==> config.mk <==
export PLATFORM = asap7
export DESIGN_NAME = regfile_write_arbiter
export DESIGN_NICKNAME = d
export VERILOG_FILES = /design/src/rtl/regfile_write_arbiter_pkg.sv /design/src/rtl/regfile_write_arbiter_wb_hold_buffer.sv /design/src/rtl/regfile_write_arbiter.sv
export SDC_FILE = /design/constraint.sdc
export NUM_CORES = 1
export LEC_CHECK = 0
export ABC_AREA = 1
export BUFFER_PORTS_ARGS = -buffer_cell BUFx2_ASAP7_75t_R
export CAP_MARGIN = 20
export CORE_MARGIN = 2
export CORE_UTILIZATION = 45
export CORNER = TC
export CTS_CLUSTER_DIAMETER = 40
export DETAILED_ROUTE_END_ITERATION = 12
export MAX_ROUTING_LAYER = M5
export PLACE_DENSITY = 0.69
export SETUP_SLACK_MARGIN = 30.0
export SLEW_MARGIN = 40
export SYNTH_ARGS = -nofsm -noshare
export SYNTH_HDL_FRONTEND = slang
export SYNTH_SLANG_ARGS = --single-unit
==> constraint.sdc <==
# times in ps, capacitances in fF
create_clock -name clk -period 690 [get_ports clk]
set_clock_uncertainty 20 [all_clocks]
set_input_delay 34.5 -clock clk [delete_from_list [all_inputs] [get_ports clk]]
set_output_delay 34.5 -clock clk [all_outputs]
set_load 1 [all_outputs]
==> src/rtl/regfile_write_arbiter_pkg.sv <==
// Shared constants and source encodings for the register-file write arbiter.
package regfile_write_arbiter_pkg;

   // Register file geometry.
   localparam int DATA_W   = 8;
   localparam int ADDR_W   = 3;
   localparam int NUM_REGS = 1 << ADDR_W;

   // Width of the saturating stall counter.
   localparam int STALL_W  = 8;

   // Writeback source encodings, also the value driven on grant_src.
   typedef enum logic {
      SRC_ALU = 1'b0,
      SRC_MEM = 1'b1
   } src_e;

endpackage

==> src/rtl/regfile_write_arbiter_wb_hold_buffer.sv <==
// One-entry valid/ready holding buffer for a single writeback requester.
// The entry can be popped and reloaded on the same edge, which lets a
// requester stream one write per cycle while it keeps being granted.
module wb_hold_buffer
   import regfile_write_arbiter_pkg::*;
(
   input  logic              clk,
   input  logic              rst_n,
   input  logic              valid,
   output logic              ready,
   input  logic [ADDR_W-1:0] dest,
   input  logic [DATA_W-1:0] data,
   input  logic              pop,
   output logic              load,
   output logic              full,
   output logic [ADDR_W-1:0] held_dest,
   output logic [DATA_W-1:0] held_data
);

   logic              full_reg;
   logic [ADDR_W-1:0] dest_reg;
   logic [DATA_W-1:0] data_reg;

   // Space is available when empty, or when the held entry leaves this edge.
   // ready never looks at valid, so there is no combinational loop.
   assign ready     = !full_reg || pop;
   assign load      = valid && ready;
   assign full      = full_reg;
   assign held_dest = dest_reg;
   assign held_data = data_reg;

   // Entry storage: a load wins over a pop so pop+reload keeps the buffer full.
   always_ff @(posedge clk or negedge rst_n) begin
      if (!rst_n) begin
         full_reg <= 1'b0;
         dest_reg <= '0;
         data_reg <= '0;
      end else if (load) begin
         full_reg <= 1'b1;
         dest_reg <= dest;
         data_reg <= data;
      end else if (pop) begin
         full_reg <= 1'b0;
      end
   end

endmodule

==> src/rtl/regfile_write_arbiter.sv <==
// Shares the single register-file write port between the ALU and the
// memory-load writeback paths. Round-robin between different registers,
// oldest-first when both buffers target the same register, and a pending
// mask so decode can hold off reads of registers with writes in flight.
module regfile_write_arbiter
   import regfile_write_arbiter_pkg::*;
(
   input  logic                clk,
   input  logic                rst_n,
   input  logic                alu_valid,
   output logic                alu_ready,
   input  logic [ADDR_W-1:0]   alu_reg,
   input  logic [DATA_W-1:0]   alu_data,
   input  logic                mem_valid,
   output logic                mem_ready,
   input  logic [ADDR_W-1:0]   mem_reg,
   input  logic [DATA_W-1:0]   mem_data,
   output logic                rf_write_enable,
   output logic [ADDR_W-1:0]   rf_write_reg,
   output logic [DATA_W-1:0]   rf_write_data,
   output logic                grant_src,
   output logic [NUM_REGS-1:0] pending_mask,
   output logic [STALL_W-1:0]  stall_count
);

   logic              alu_full;
   logic              alu_load;
   logic              alu_pop;
   logic [ADDR_W-1:0] alu_dest;
   logic [DATA_W-1:0] alu_held;

   logic              mem_full;
   logic              mem_load;
   logic              mem_pop;
   logic [ADDR_W-1:0] mem_dest;
   logic [DATA_W-1:0] mem_held;

   logic               grant;
   logic               any_full;
   logic               both_full;
   logic               last_grant_reg;
   logic               age_reg;
   logic [STALL_W-1:0] stall_count_reg;

   wb_hold_buffer u_alu_buf (
      .clk       (clk),
      .rst_n     (rst_n),
      .valid     (alu_valid),
      .ready     (alu_ready),
      .dest      (alu_reg),
      .data      (alu_data),
      .pop       (alu_pop),
      .load      (alu_load),
      .full      (alu_full),
      .held_dest (alu_dest),
      .held_data (alu_held)
   );

   wb_hold_buffer u_mem_buf (
      .clk       (clk),
      .rst_n     (rst_n),
      .valid     (mem_valid),
      .ready     (mem_ready),
      .dest      (mem_reg),
      .data      (mem_data),
      .pop       (mem_pop),
      .load      (mem_load),
      .full      (mem_full),
      .held_dest (mem_dest),
      .held_data (mem_held)
   );

   assign any_full  = alu_full || mem_full;
   assign both_full = alu_full && mem_full;

   // Pick the source to write this cycle, looking only at buffer flops.
   always_comb begin
      grant = SRC_ALU;
      if (both_full) begin
         if (alu_dest == mem_dest) begin
            // Same destination: the older entry must land first.
            grant = age_reg;
         end else begin
            grant = ~last_grant_reg;
         end
      end else if (mem_full) begin
         grant = SRC_MEM;
      end
   end

   // Only the granted, full buffer is popped; the write commits on this edge.
   assign alu_pop = alu_full && (grant == SRC_ALU);
   assign mem_pop = mem_full && (grant == SRC_MEM);

   // Drive the register-file port; idle cycles present all-zero values.
   always_comb begin
      rf_write_enable = any_full;
      grant_src       = SRC_ALU;
      rf_write_reg    = '0;
      rf_write_data   = '0;
      if (any_full) begin
         grant_src     = grant;
         rf_write_reg  = (grant == SRC_MEM) ? mem_dest : alu_dest;
         rf_write_data = (grant == SRC_MEM) ? mem_held : alu_held;
      end
   end

   // Arbitration history: last granted source and which entry is older.
   always_ff @(posedge clk or negedge rst_n) begin
      if (!rst_n) begin
         last_grant_reg <= SRC_MEM;
         age_reg        <= SRC_ALU;
      end else begin
         if (any_full) begin
            last_grant_reg <= grant;
         end
         // A freshly loaded entry is younger than whatever the other buffer
         // holds; on a simultaneous load the MEM entry counts as older.
         if (alu_load) begin
            age_reg <= SRC_MEM;
         end else if (mem_load) begin
            age_reg <= SRC_ALU;
         end
      end
   end

   // Count cycles where a full buffer had to wait, saturating at all-ones.
   always_ff @(posedge clk or negedge rst_n) begin
      if (!rst_n) begin
         stall_count_reg <= '0;
      end else if (both_full && (stall_count_reg != {STALL_W{1'b1}})) begin
         stall_count_reg <= stall_count_reg + 1'b1;
      end
   end

   assign stall_count = stall_count_reg;

   // Bit r is set while either buffer holds a write to register r.
   generate
      for (genvar gi = 0; gi < NUM_REGS; gi++) begin : g_pending
         assign pending_mask[gi] = (alu_full && (alu_dest == ADDR_W'(gi))) ||
                                   (mem_full && (mem_dest == ADDR_W'(gi)));
      end
   endgenerate

endmodule

; Word level (Yosys, flattened, before mapping)
; Index checks and enable logic that the tools add are counted.
; Widths: inputs -> output; s select.
[totals]
n_memories = 0
word_cells = 82
mem_bits_rw = 0
input_bits = 26
latch_bits = 0
mem_bits_ro = 0
regBits = 34
[op_classes]
n_shift = 0
n_div = 0
n_bitwise = 2
order_cmp = 0
n_mul = 0
n_mux = 14
reduce_logical = 40
n_eq_ne = 16
n_addsub = 1
[op_table]
columns = cell, count
row1 = $eq 3x3->1 const B, 8
row2 = $logic_and 1x1->1, 22
row3 = $mux 8, 2
row4 = $eq 3x2->1 const B, 4
row5 = $logic_or 1x1->1, 11
row6 = $mux 1, 10
row7 = $add 8x1->8 const B, 1
row8 = $ne 8x8->1 const B, 1
row9 = $eq 3x1->1 const B, 2
row10 = $logic_not 3->1, 2
row11 = $mux 3, 2
row12 = $reduce_bool 2->1, 3
row13 = $eq 3x3->1, 1
row14 = $logic_not 1->1, 2
row15 = $not 1->1, 2

; Depth between registers and ports, before layout
; Gate-level depths: netlist of the first run.
[logic_depth]
word_depth = 8
ltp_mapped = 10

; By module
; From an unflattened synthesis of the first run, not the netlist that was laid out.
[hier_totals]
cells_unflattened = 271
hier_area_um2 = 33.403
[by_module_without_submodules]
columns = mod, cells_each, area_each_um2, seq_area_each_um2, n_inst
row1 = wb_hold_buffer, 68, 8.967, 4.549, 2
row2 = regfile_write_arbiter, 135, 15.469, 3.791, 1

; Worst setup path before layout of the first run
; OpenSTA, ideal clock, no wires.
[synth_timing]
kind = reg2out
start = register u_alu_buf.dest_reg[0] (netlist: u_alu_buf.held_dest[0])
end = output port rf_write_data[0]
path_slack_ps = 369.2
path_stages_with_launch = 8
required_ps = 635.5
n_path_buf = 0
t_arrival_ps = 266.3
cell_sequence = DFFASRHQNx1 > XNOR2x2 > INVx2 > OAI21x1 > AOI21x1 > NOR2x2 > NAND2x1 > NAND2x1
[synth_via]
elab_chain_len = 5
[synth_rtl]
columns = item, line
row1 = start: declaration, regfile_write_arbiter_wb_hold_buffer.sv:21  ; logic [ADDR_W-1:0] dest_reg;
row2 = start signal: assignment, regfile_write_arbiter_wb_hold_buffer.sv:40  ; dest_reg <= dest;
row3 = $eq 3x3->1, regfile_write_arbiter.sv:80  ; if (alu_dest == mem_dest) begin
row4 = $mux 1, regfile_write_arbiter.sv:80
row5 = $mux 1, regfile_write_arbiter.sv:79  ; if (both_full) begin
row6 = $mux 8, regfile_write_arbiter.sv:104  ; rf_write_data = (grant == SRC_MEM) ? mem_held : alu_held;
row7 = $mux 8, regfile_write_arbiter.sv:101  ; if (any_full) begin
row8 = end: declaration, regfile_write_arbiter.sv:20  ; output logic [DATA_W-1:0] rf_write_data,
; No other way between the ends.

; Worst setup path after layout of the first run
[layout_timing]
start = register u_mem_buf.full_reg (netlist: u_mem_buf.full)
end = output port rf_write_data[0]
[layout_via]
elab_chain_len = 4
[layout_rtl]
columns = item, line
row1 = start: declaration, regfile_write_arbiter_wb_hold_buffer.sv:20  ; logic full_reg;
row2 = start signal: assignment, regfile_write_arbiter_wb_hold_buffer.sv:35  ; full_reg <= 1'b0;
row3 = start signal: assignment, regfile_write_arbiter_wb_hold_buffer.sv:39  ; full_reg <= 1'b1;
row4 = start signal: assignment, regfile_write_arbiter_wb_hold_buffer.sv:43  ; full_reg <= 1'b0;
row5 = $mux 1 / $logic_and 1x1->1 (equally long branches), "regfile_write_arbiter.sv:86, regfile_write_arbiter.sv:74"
row6 = $mux 1, regfile_write_arbiter.sv:79
row7 = $mux 8, regfile_write_arbiter.sv:104
row8 = $mux 8 *, regfile_write_arbiter.sv:101
; Mark *: on every way between the ends. The rest lies on a longest branch, timed or not.

==> run metrics, run 1 <==
outcome=completed; DRT Pass-1 Iters=2; worst skew pair latency=roughly 52 ps; Fin Setup TNS=0 ps; DP HPWL=around 540 um; final hold viol count=0; ANT nets after route=0; Die H=12.6 um; Distinct cells, synth=23; PD cells=roughly 8000 mW/mm^2; Layout Nets=around 410; RR Startpoint=u_alu_buf.held_dest[1]; H-tree Lvls=2; post-route cell area=44.0 um^2; Worst Hold Path Cells=4; fmax=2.19 GHz; clk slew on worst S/H paths=between 20 and 30 ps; Sink Count=34; TritonCTS Buffers=5; via count=around 2500; GRT Overall Usage=6.94%; Initial Utilization=approximately 47%; mean post-synth cell area=0.133 um^2; starting DRC count in detailed routing=57; diode count=0; post-CTS setup buffer count=0; area grow syn2layout=31.8%; Worst Hold Class=in -> reg; ratio of cells with drive above 1 in the final layout=between 30 and 40%; fin crit share=between 60% and 70%; Final setup viols=0; Critical Path, Cell by Cell=NOR2x1 -> INVx1 -> AOI21x1 -> NOR2x2 -> NAND2x1 -> NAND2x1 -> BUFx2; worst hold path endpoint=u_mem_buf.full; Buffers on Ports=56; total die area=159 um^2; Startpoint Class=flop; CTS tree=done; routed wire length=approximately 690 um; Buf/Inv on CP=2; width of the die=12.6 um; vias in the first global route=roughly 2400; Worst Tran Pin Value=between 150 and 200 ps; final hold slack=approximately 5.6 ps; vias per inst=5.54; Util after Layout=61.6%; first-pass GRT wire length=roughly 1100 um; Post-Syn Instances=between 200 and 300; slowest cell delay on critical path=about 120 ps; commonest cells after routing, fill and taps aside=109 x BUFx2, 49 x INVx1, 48 x NAND2x1, 34 x DFFASRHQNx1, 34 x TIEHIx1; Critical Path RT=636 ps; critical path arrival=403 ps; CP Max Fanout=12; total grt overflow=0; Crit path max-delay family=simple AND/OR/NAND/NOR gates; sequential share of the synthesized area=between 30% and 40%; commonest non-fill, non-tap cell in the layout=BUFx2; Synth Register Bits=34; largest net degree at the start of global routing=35; Post-Syn Area=about 33 um^2; core region area=approximately 71 um^2; DRC=0; Slew Viols, Final=0; Clk Tree Root Cell=BUFx2; Placer Congestion=0.603; max_slew headroom=51.1%; RSZ-0062 raised after global routing=no; hold_sp=mem_valid; worst reg2reg path depth=7; VDD IR max=about 1900 uV; R2R Path End=u_mem_buf.held_dest[1]; CP max-delay cell=DFFASRHQNx1; DR WL/cell=1.54 um; Yosys warnings=1; Leakage=approximately 0.028 uW; CP dominant cell by count=NAND2x1; buffer levels on the longest clock path=2; min Tclk post-route=roughly 460 ps; Ports=57; r2r setup slk=between 200 and 300 ps; WS Path Type=reg -> out; Cell Area, Placed=between 30 and 40 um^2; row cnt=31; Max-cap violations=0; crit path capture type=output pin
[synthesized netlist by cell type]
cell,n,area share [%]
AND2x2,4,1.0
AND4x1,1,0.31
AO21x1,3,0.79
AO32x1,8,2.8
AOI21x1,9,3.1
BUFx2,4,0.87
BUFx3,1,0.26
BUFx6f,4,1.7
DFFASRHQNx1,34,39
INVx1,49,6.4
INVx2,1,0.17
NAND2x1,48,13
NAND2x2,9,3.9
NAND3x1,8,3.8
NOR2x1,19,5.0
NOR2x2,3,1.3
NOR3x1,2,0.96
OA21x2,3,0.92
OAI21x1,31,11
TIEHIx1,1,0.13
XNOR2x1,1,0.52
XNOR2x2,2,0.96
XOR2x2,6,2.9
[stage by stage]
step | std cells | setup WS [ps] | total power [uW]
6_report | 448 | 233 | 353
2_1_floorplan | 284 | 369 | 273
5_1_grt | 448 | 214 | 370
3_5_place_dp | 393 | 292 | 314
4_1_cts | 447 | 230 | 357
3_3_place_gp | 393 | 301 | 312
[final cells by class]
| cell class | count | area (um^2) |
|---|---|---|
| clock buffers | 8 | 0.816 |
| fillers | 407 | 27.4 |
| inverters | 50 | 2.20 |
| multi-input cells | 157 | 17.3 |
| flip-flops and latches | 34 | 12.9 |
| well taps | 62 | 1.81 |
| tie cells | 34 | 1.49 |
| repair buffers | 103 | 7.51 |
[layer usage]
layer / vias up / routed length [um] / GRT usage, %
M1: 1006 / - / -
M2: 1306 / 261 / 11.2
M3: 130 / 335 / 10.7
M4: 39 / 54 / 1.94
M5: 0 / 39 / 2.16
M6: 0 / 0 / -
M7: - / 0 / -
[power by group]
part / internal (uW) / total, uW / switching (uW)
combinational: 84.7 / 207 / 122
sequential: 86.7 / 107 / 20.3
clock: 19.6 / 39.0 / 19.3
total: 191 / 353 / 162
[worst register-to-register path, stage delays in order (launching register included)]
cell,delay (ps)
DFFASRHQNx1,90
XOR2x2,48
NOR2x2,15
AOI21x1,21
OAI21x1,48
NAND2x1,88
NAND2x1,35
NAND2x2,16
[repair_timing]
action | 4_1_cts | 5_1_grt
resized for setup | 0 | 0
hold endpoints to repair | 56 | 3
hold buffers | 46 | 1
endpoints found under the setup margin | 0 | 0
[worst max path at each step]
| stage | startpoint | to | slack [ps] | depth (start not counted) |
|---|---|---|---|---|
| final | u_mem_buf.full | rf_write_data[0] | 233 | 7 |
| after global placement | u_mem_buf.full | rf_write_data[0] | 301 | 7 |
| after detailed placement | u_mem_buf.full | rf_write_data[3] | 292 | 7 |
| after floorplan | u_alu_buf.held_dest[0] | rf_write_data[0] | 369 | 7 |
| after global routing | u_mem_buf.full | rf_write_data[1] | 214 | 7 |
| after CTS | u_mem_buf.full | rf_write_data[0] | 230 | 7 |
[cell families after synthesis]
logic type	count (synthesis)	share of synthesized area, %
DFF	34	38.6
other	1	0.131
and+or+nand+nor	94	29.0
buffers and inverters	59	9.48
xor gates and xnor gates	9	4.37
AOI/OAI and AO/OA	54	18.5
Power figures use the tool's default switching activity.
==> inputs of run 2 (changes only) <==
--- a/config.mk
+++ b/config.mk
@@ -14,7 +14,7 @@
 export CTS_CLUSTER_DIAMETER = 40
 export DETAILED_ROUTE_END_ITERATION = 12
 export MAX_ROUTING_LAYER = M5
-export PLACE_DENSITY = 0.69
+export PLACE_DENSITY = 0.72
 export SETUP_SLACK_MARGIN = 30.0
 export SLEW_MARGIN = 40
 export SYNTH_ARGS = -nofsm -noshare
==> constraint.sdc (replaced) <==
# times in ps, capacitances in fF
create_clock -name clk -period 400 [get_ports clk]
set_clock_uncertainty 20 [all_clocks]
set_input_delay 20 -clock clk [delete_from_list [all_inputs] [get_ports clk]]
set_output_delay 20 -clock clk [all_outputs]
set_load 1 [all_outputs]
==> run metrics, run 2 (synthesis results as in run 1) <==
routed wire length=just under 800 um; H-tree Lvls=2; fin crit share=approximately nine tenths; diode count=0; internal power=369 uW; Placer Congestion=~0.60; sequential power share=between 20% and 30%; Slew Viols, Final=0; clk slew on worst S/H paths=36 ps; total die area=about 160 um^2; Max-cap violations=0; TritonCTS Buffers=5; DRC=0; Layout Nets=460; DP HPWL=about 550 um; first-pass GRT wire length=1270 um; DRT Pass-1 Iters=3; CTS tree=done; Final setup viols=0; worst skew pair latency=53 ps; WS Path Type=reg -> out; buffer levels on the longest clock path=2; Worst Hold Class=in -> reg; fillers=381; M2 WL=261 um; switching share of total power=45.0%; vias per inst=5.55; ANT nets after route=0; final setup margin=33.8 ps; max_slew headroom=between 50% and 60%; min Tclk post-route=about 370 ps; Clk network pwr share=about 8.7%; final hold viol count=0; commonest cells after routing, fill and taps aside=125 x BUFx2, 49 x INVx1, 46 x NAND2x1, 34 x DFFASRHQNx1, 34 x TIEHIx1; row cnt=31; area grow syn2layout=44.9%; Leakage=around 0.033 uW; dpl ws=51.0 ps; logic gate share of total power=about two thirds; crit path capture type=output pin; Buffers on Ports=between 50 and 60; starting DRC count in detailed routing=50; Die H=roughly 13 um; Design Power=672 uW; final hold slack=around 1.5 ps; WL M3=around 410 um; DR WL/cell=around 1.6 um; M4 wire length=61 um; RSZ-0062 raised after global routing=yes; Sink Count=34; largest net degree at the start of global routing=34; outcome=completed; VDD IR max=approximately 3700 uV; vias in the first global route=between 2000 and 3000; total grt overflow=0; GRT Overall Usage=slightly below 8%; Top Layer Used=M5; ratio of cells with drive above 1 in the final layout=between 40% and 50%; commonest non-fill, non-tap cell in the layout=BUFx2; fmax=approximately 2.7 GHz; via count=roughly 2800; area of the multi-input gates=17.5 um^2; register area=between 10 and 15 um^2; core region area=between 70 and 80 um^2; Switching Power=~300 uW; width of the die=12.6 um; Fin Setup TNS=0 ps; Worst Tran Pin Value=between 100 and 150 ps; Critical Path RT=roughly 360 ps; PD cells=about 14000 mW/mm^2; CP Max Fanout=7; Ports=57; Startpoint Class=flop; Initial Utilization=around 47%; Clk Tree Root Cell=BUFx2; critical path arrival=about 330 ps
-- run 2: path summary, 6_finish.rpt --
kind	from	endpoint	slack (ps)	depth (start not counted)
worst min register to register	u_alu_buf.held_data[4]	u_alu_buf.held_data[4]	46	3
min in group asynchronous	rst_n	last_grant_reg	13	6
worst max register to register	u_alu_buf.held_dest[1]	u_mem_buf.held_data[3]	52	10
max in group asynchronous	rst_n	u_mem_buf.held_data[7]	275	6
worst min-delay path	mem_data[2]	u_mem_buf.held_data[2]	2	5
worst max-delay path	u_alu_buf.held_dest[1]	rf_write_data[2]	34	8
-- run 2: layout make-up --
cell class | instances | area share [%]
tie cells | 34 | 3.07
clock buffers | 6 | 1.11
clock inverters | 2 | 0.301
inverters | 50 | 4.55
multi-input cells | 157 | 36.2
well taps | 62 | 3.74
repair buffers | 152 | 24.3
flip-flops and latches | 34 | 26.6
-- run 2: layer usage --
metal	track usage, %	vias to the layer above
M7	-	-
M6	-	0
M5	2.24	0
M4	1.96	34
M3	13.0	139
M2	11.7	1480
M1	-	1104
-- run 2: power groups by stage --
stage          Sequential, uW  Clock (uW)  Combinational [uW]
6_report                  177        58.5                 436
5_1_grt                   179        61.7                 460
4_1_cts                   178        59.5                 411
3_5_place_dp              185           0                 362
3_3_place_gp              184           0                 360
2_1_floorplan             179           0                 291
-- run 2: worst max-delay path, cell delays in order (launching register included) --
cell and delay, ps:
DFFASRHQNx1 82, XOR2x2 47, NOR2x2 15, AOI21x1 18, OAI21x1 23, BUFx6f 31, NAND3x1 18, AOI21x1 14
BUFx3 23
-- run 2: what timing repair did --
action                                  4_1_cts  5_1_grt
endpoints found under the hold margin        58        2
gates resized for setup                      11        6
pin swaps                                     4       26
setup buffers                                 8       10
hold buffers                                 73        2
endpoints found under the setup margin       12       15
-- run 2: metrics by stage --
step                      instance area, um^2  utilization [%]  instances
after floorplan                          34.8                -        284
after global placement                   40.1             56.1        396
after detailed placement                 40.1             56.1        396
after CTS                                47.1             66.0        485
after global routing                     48.4             67.8        497
final                                    48.4             67.8        497
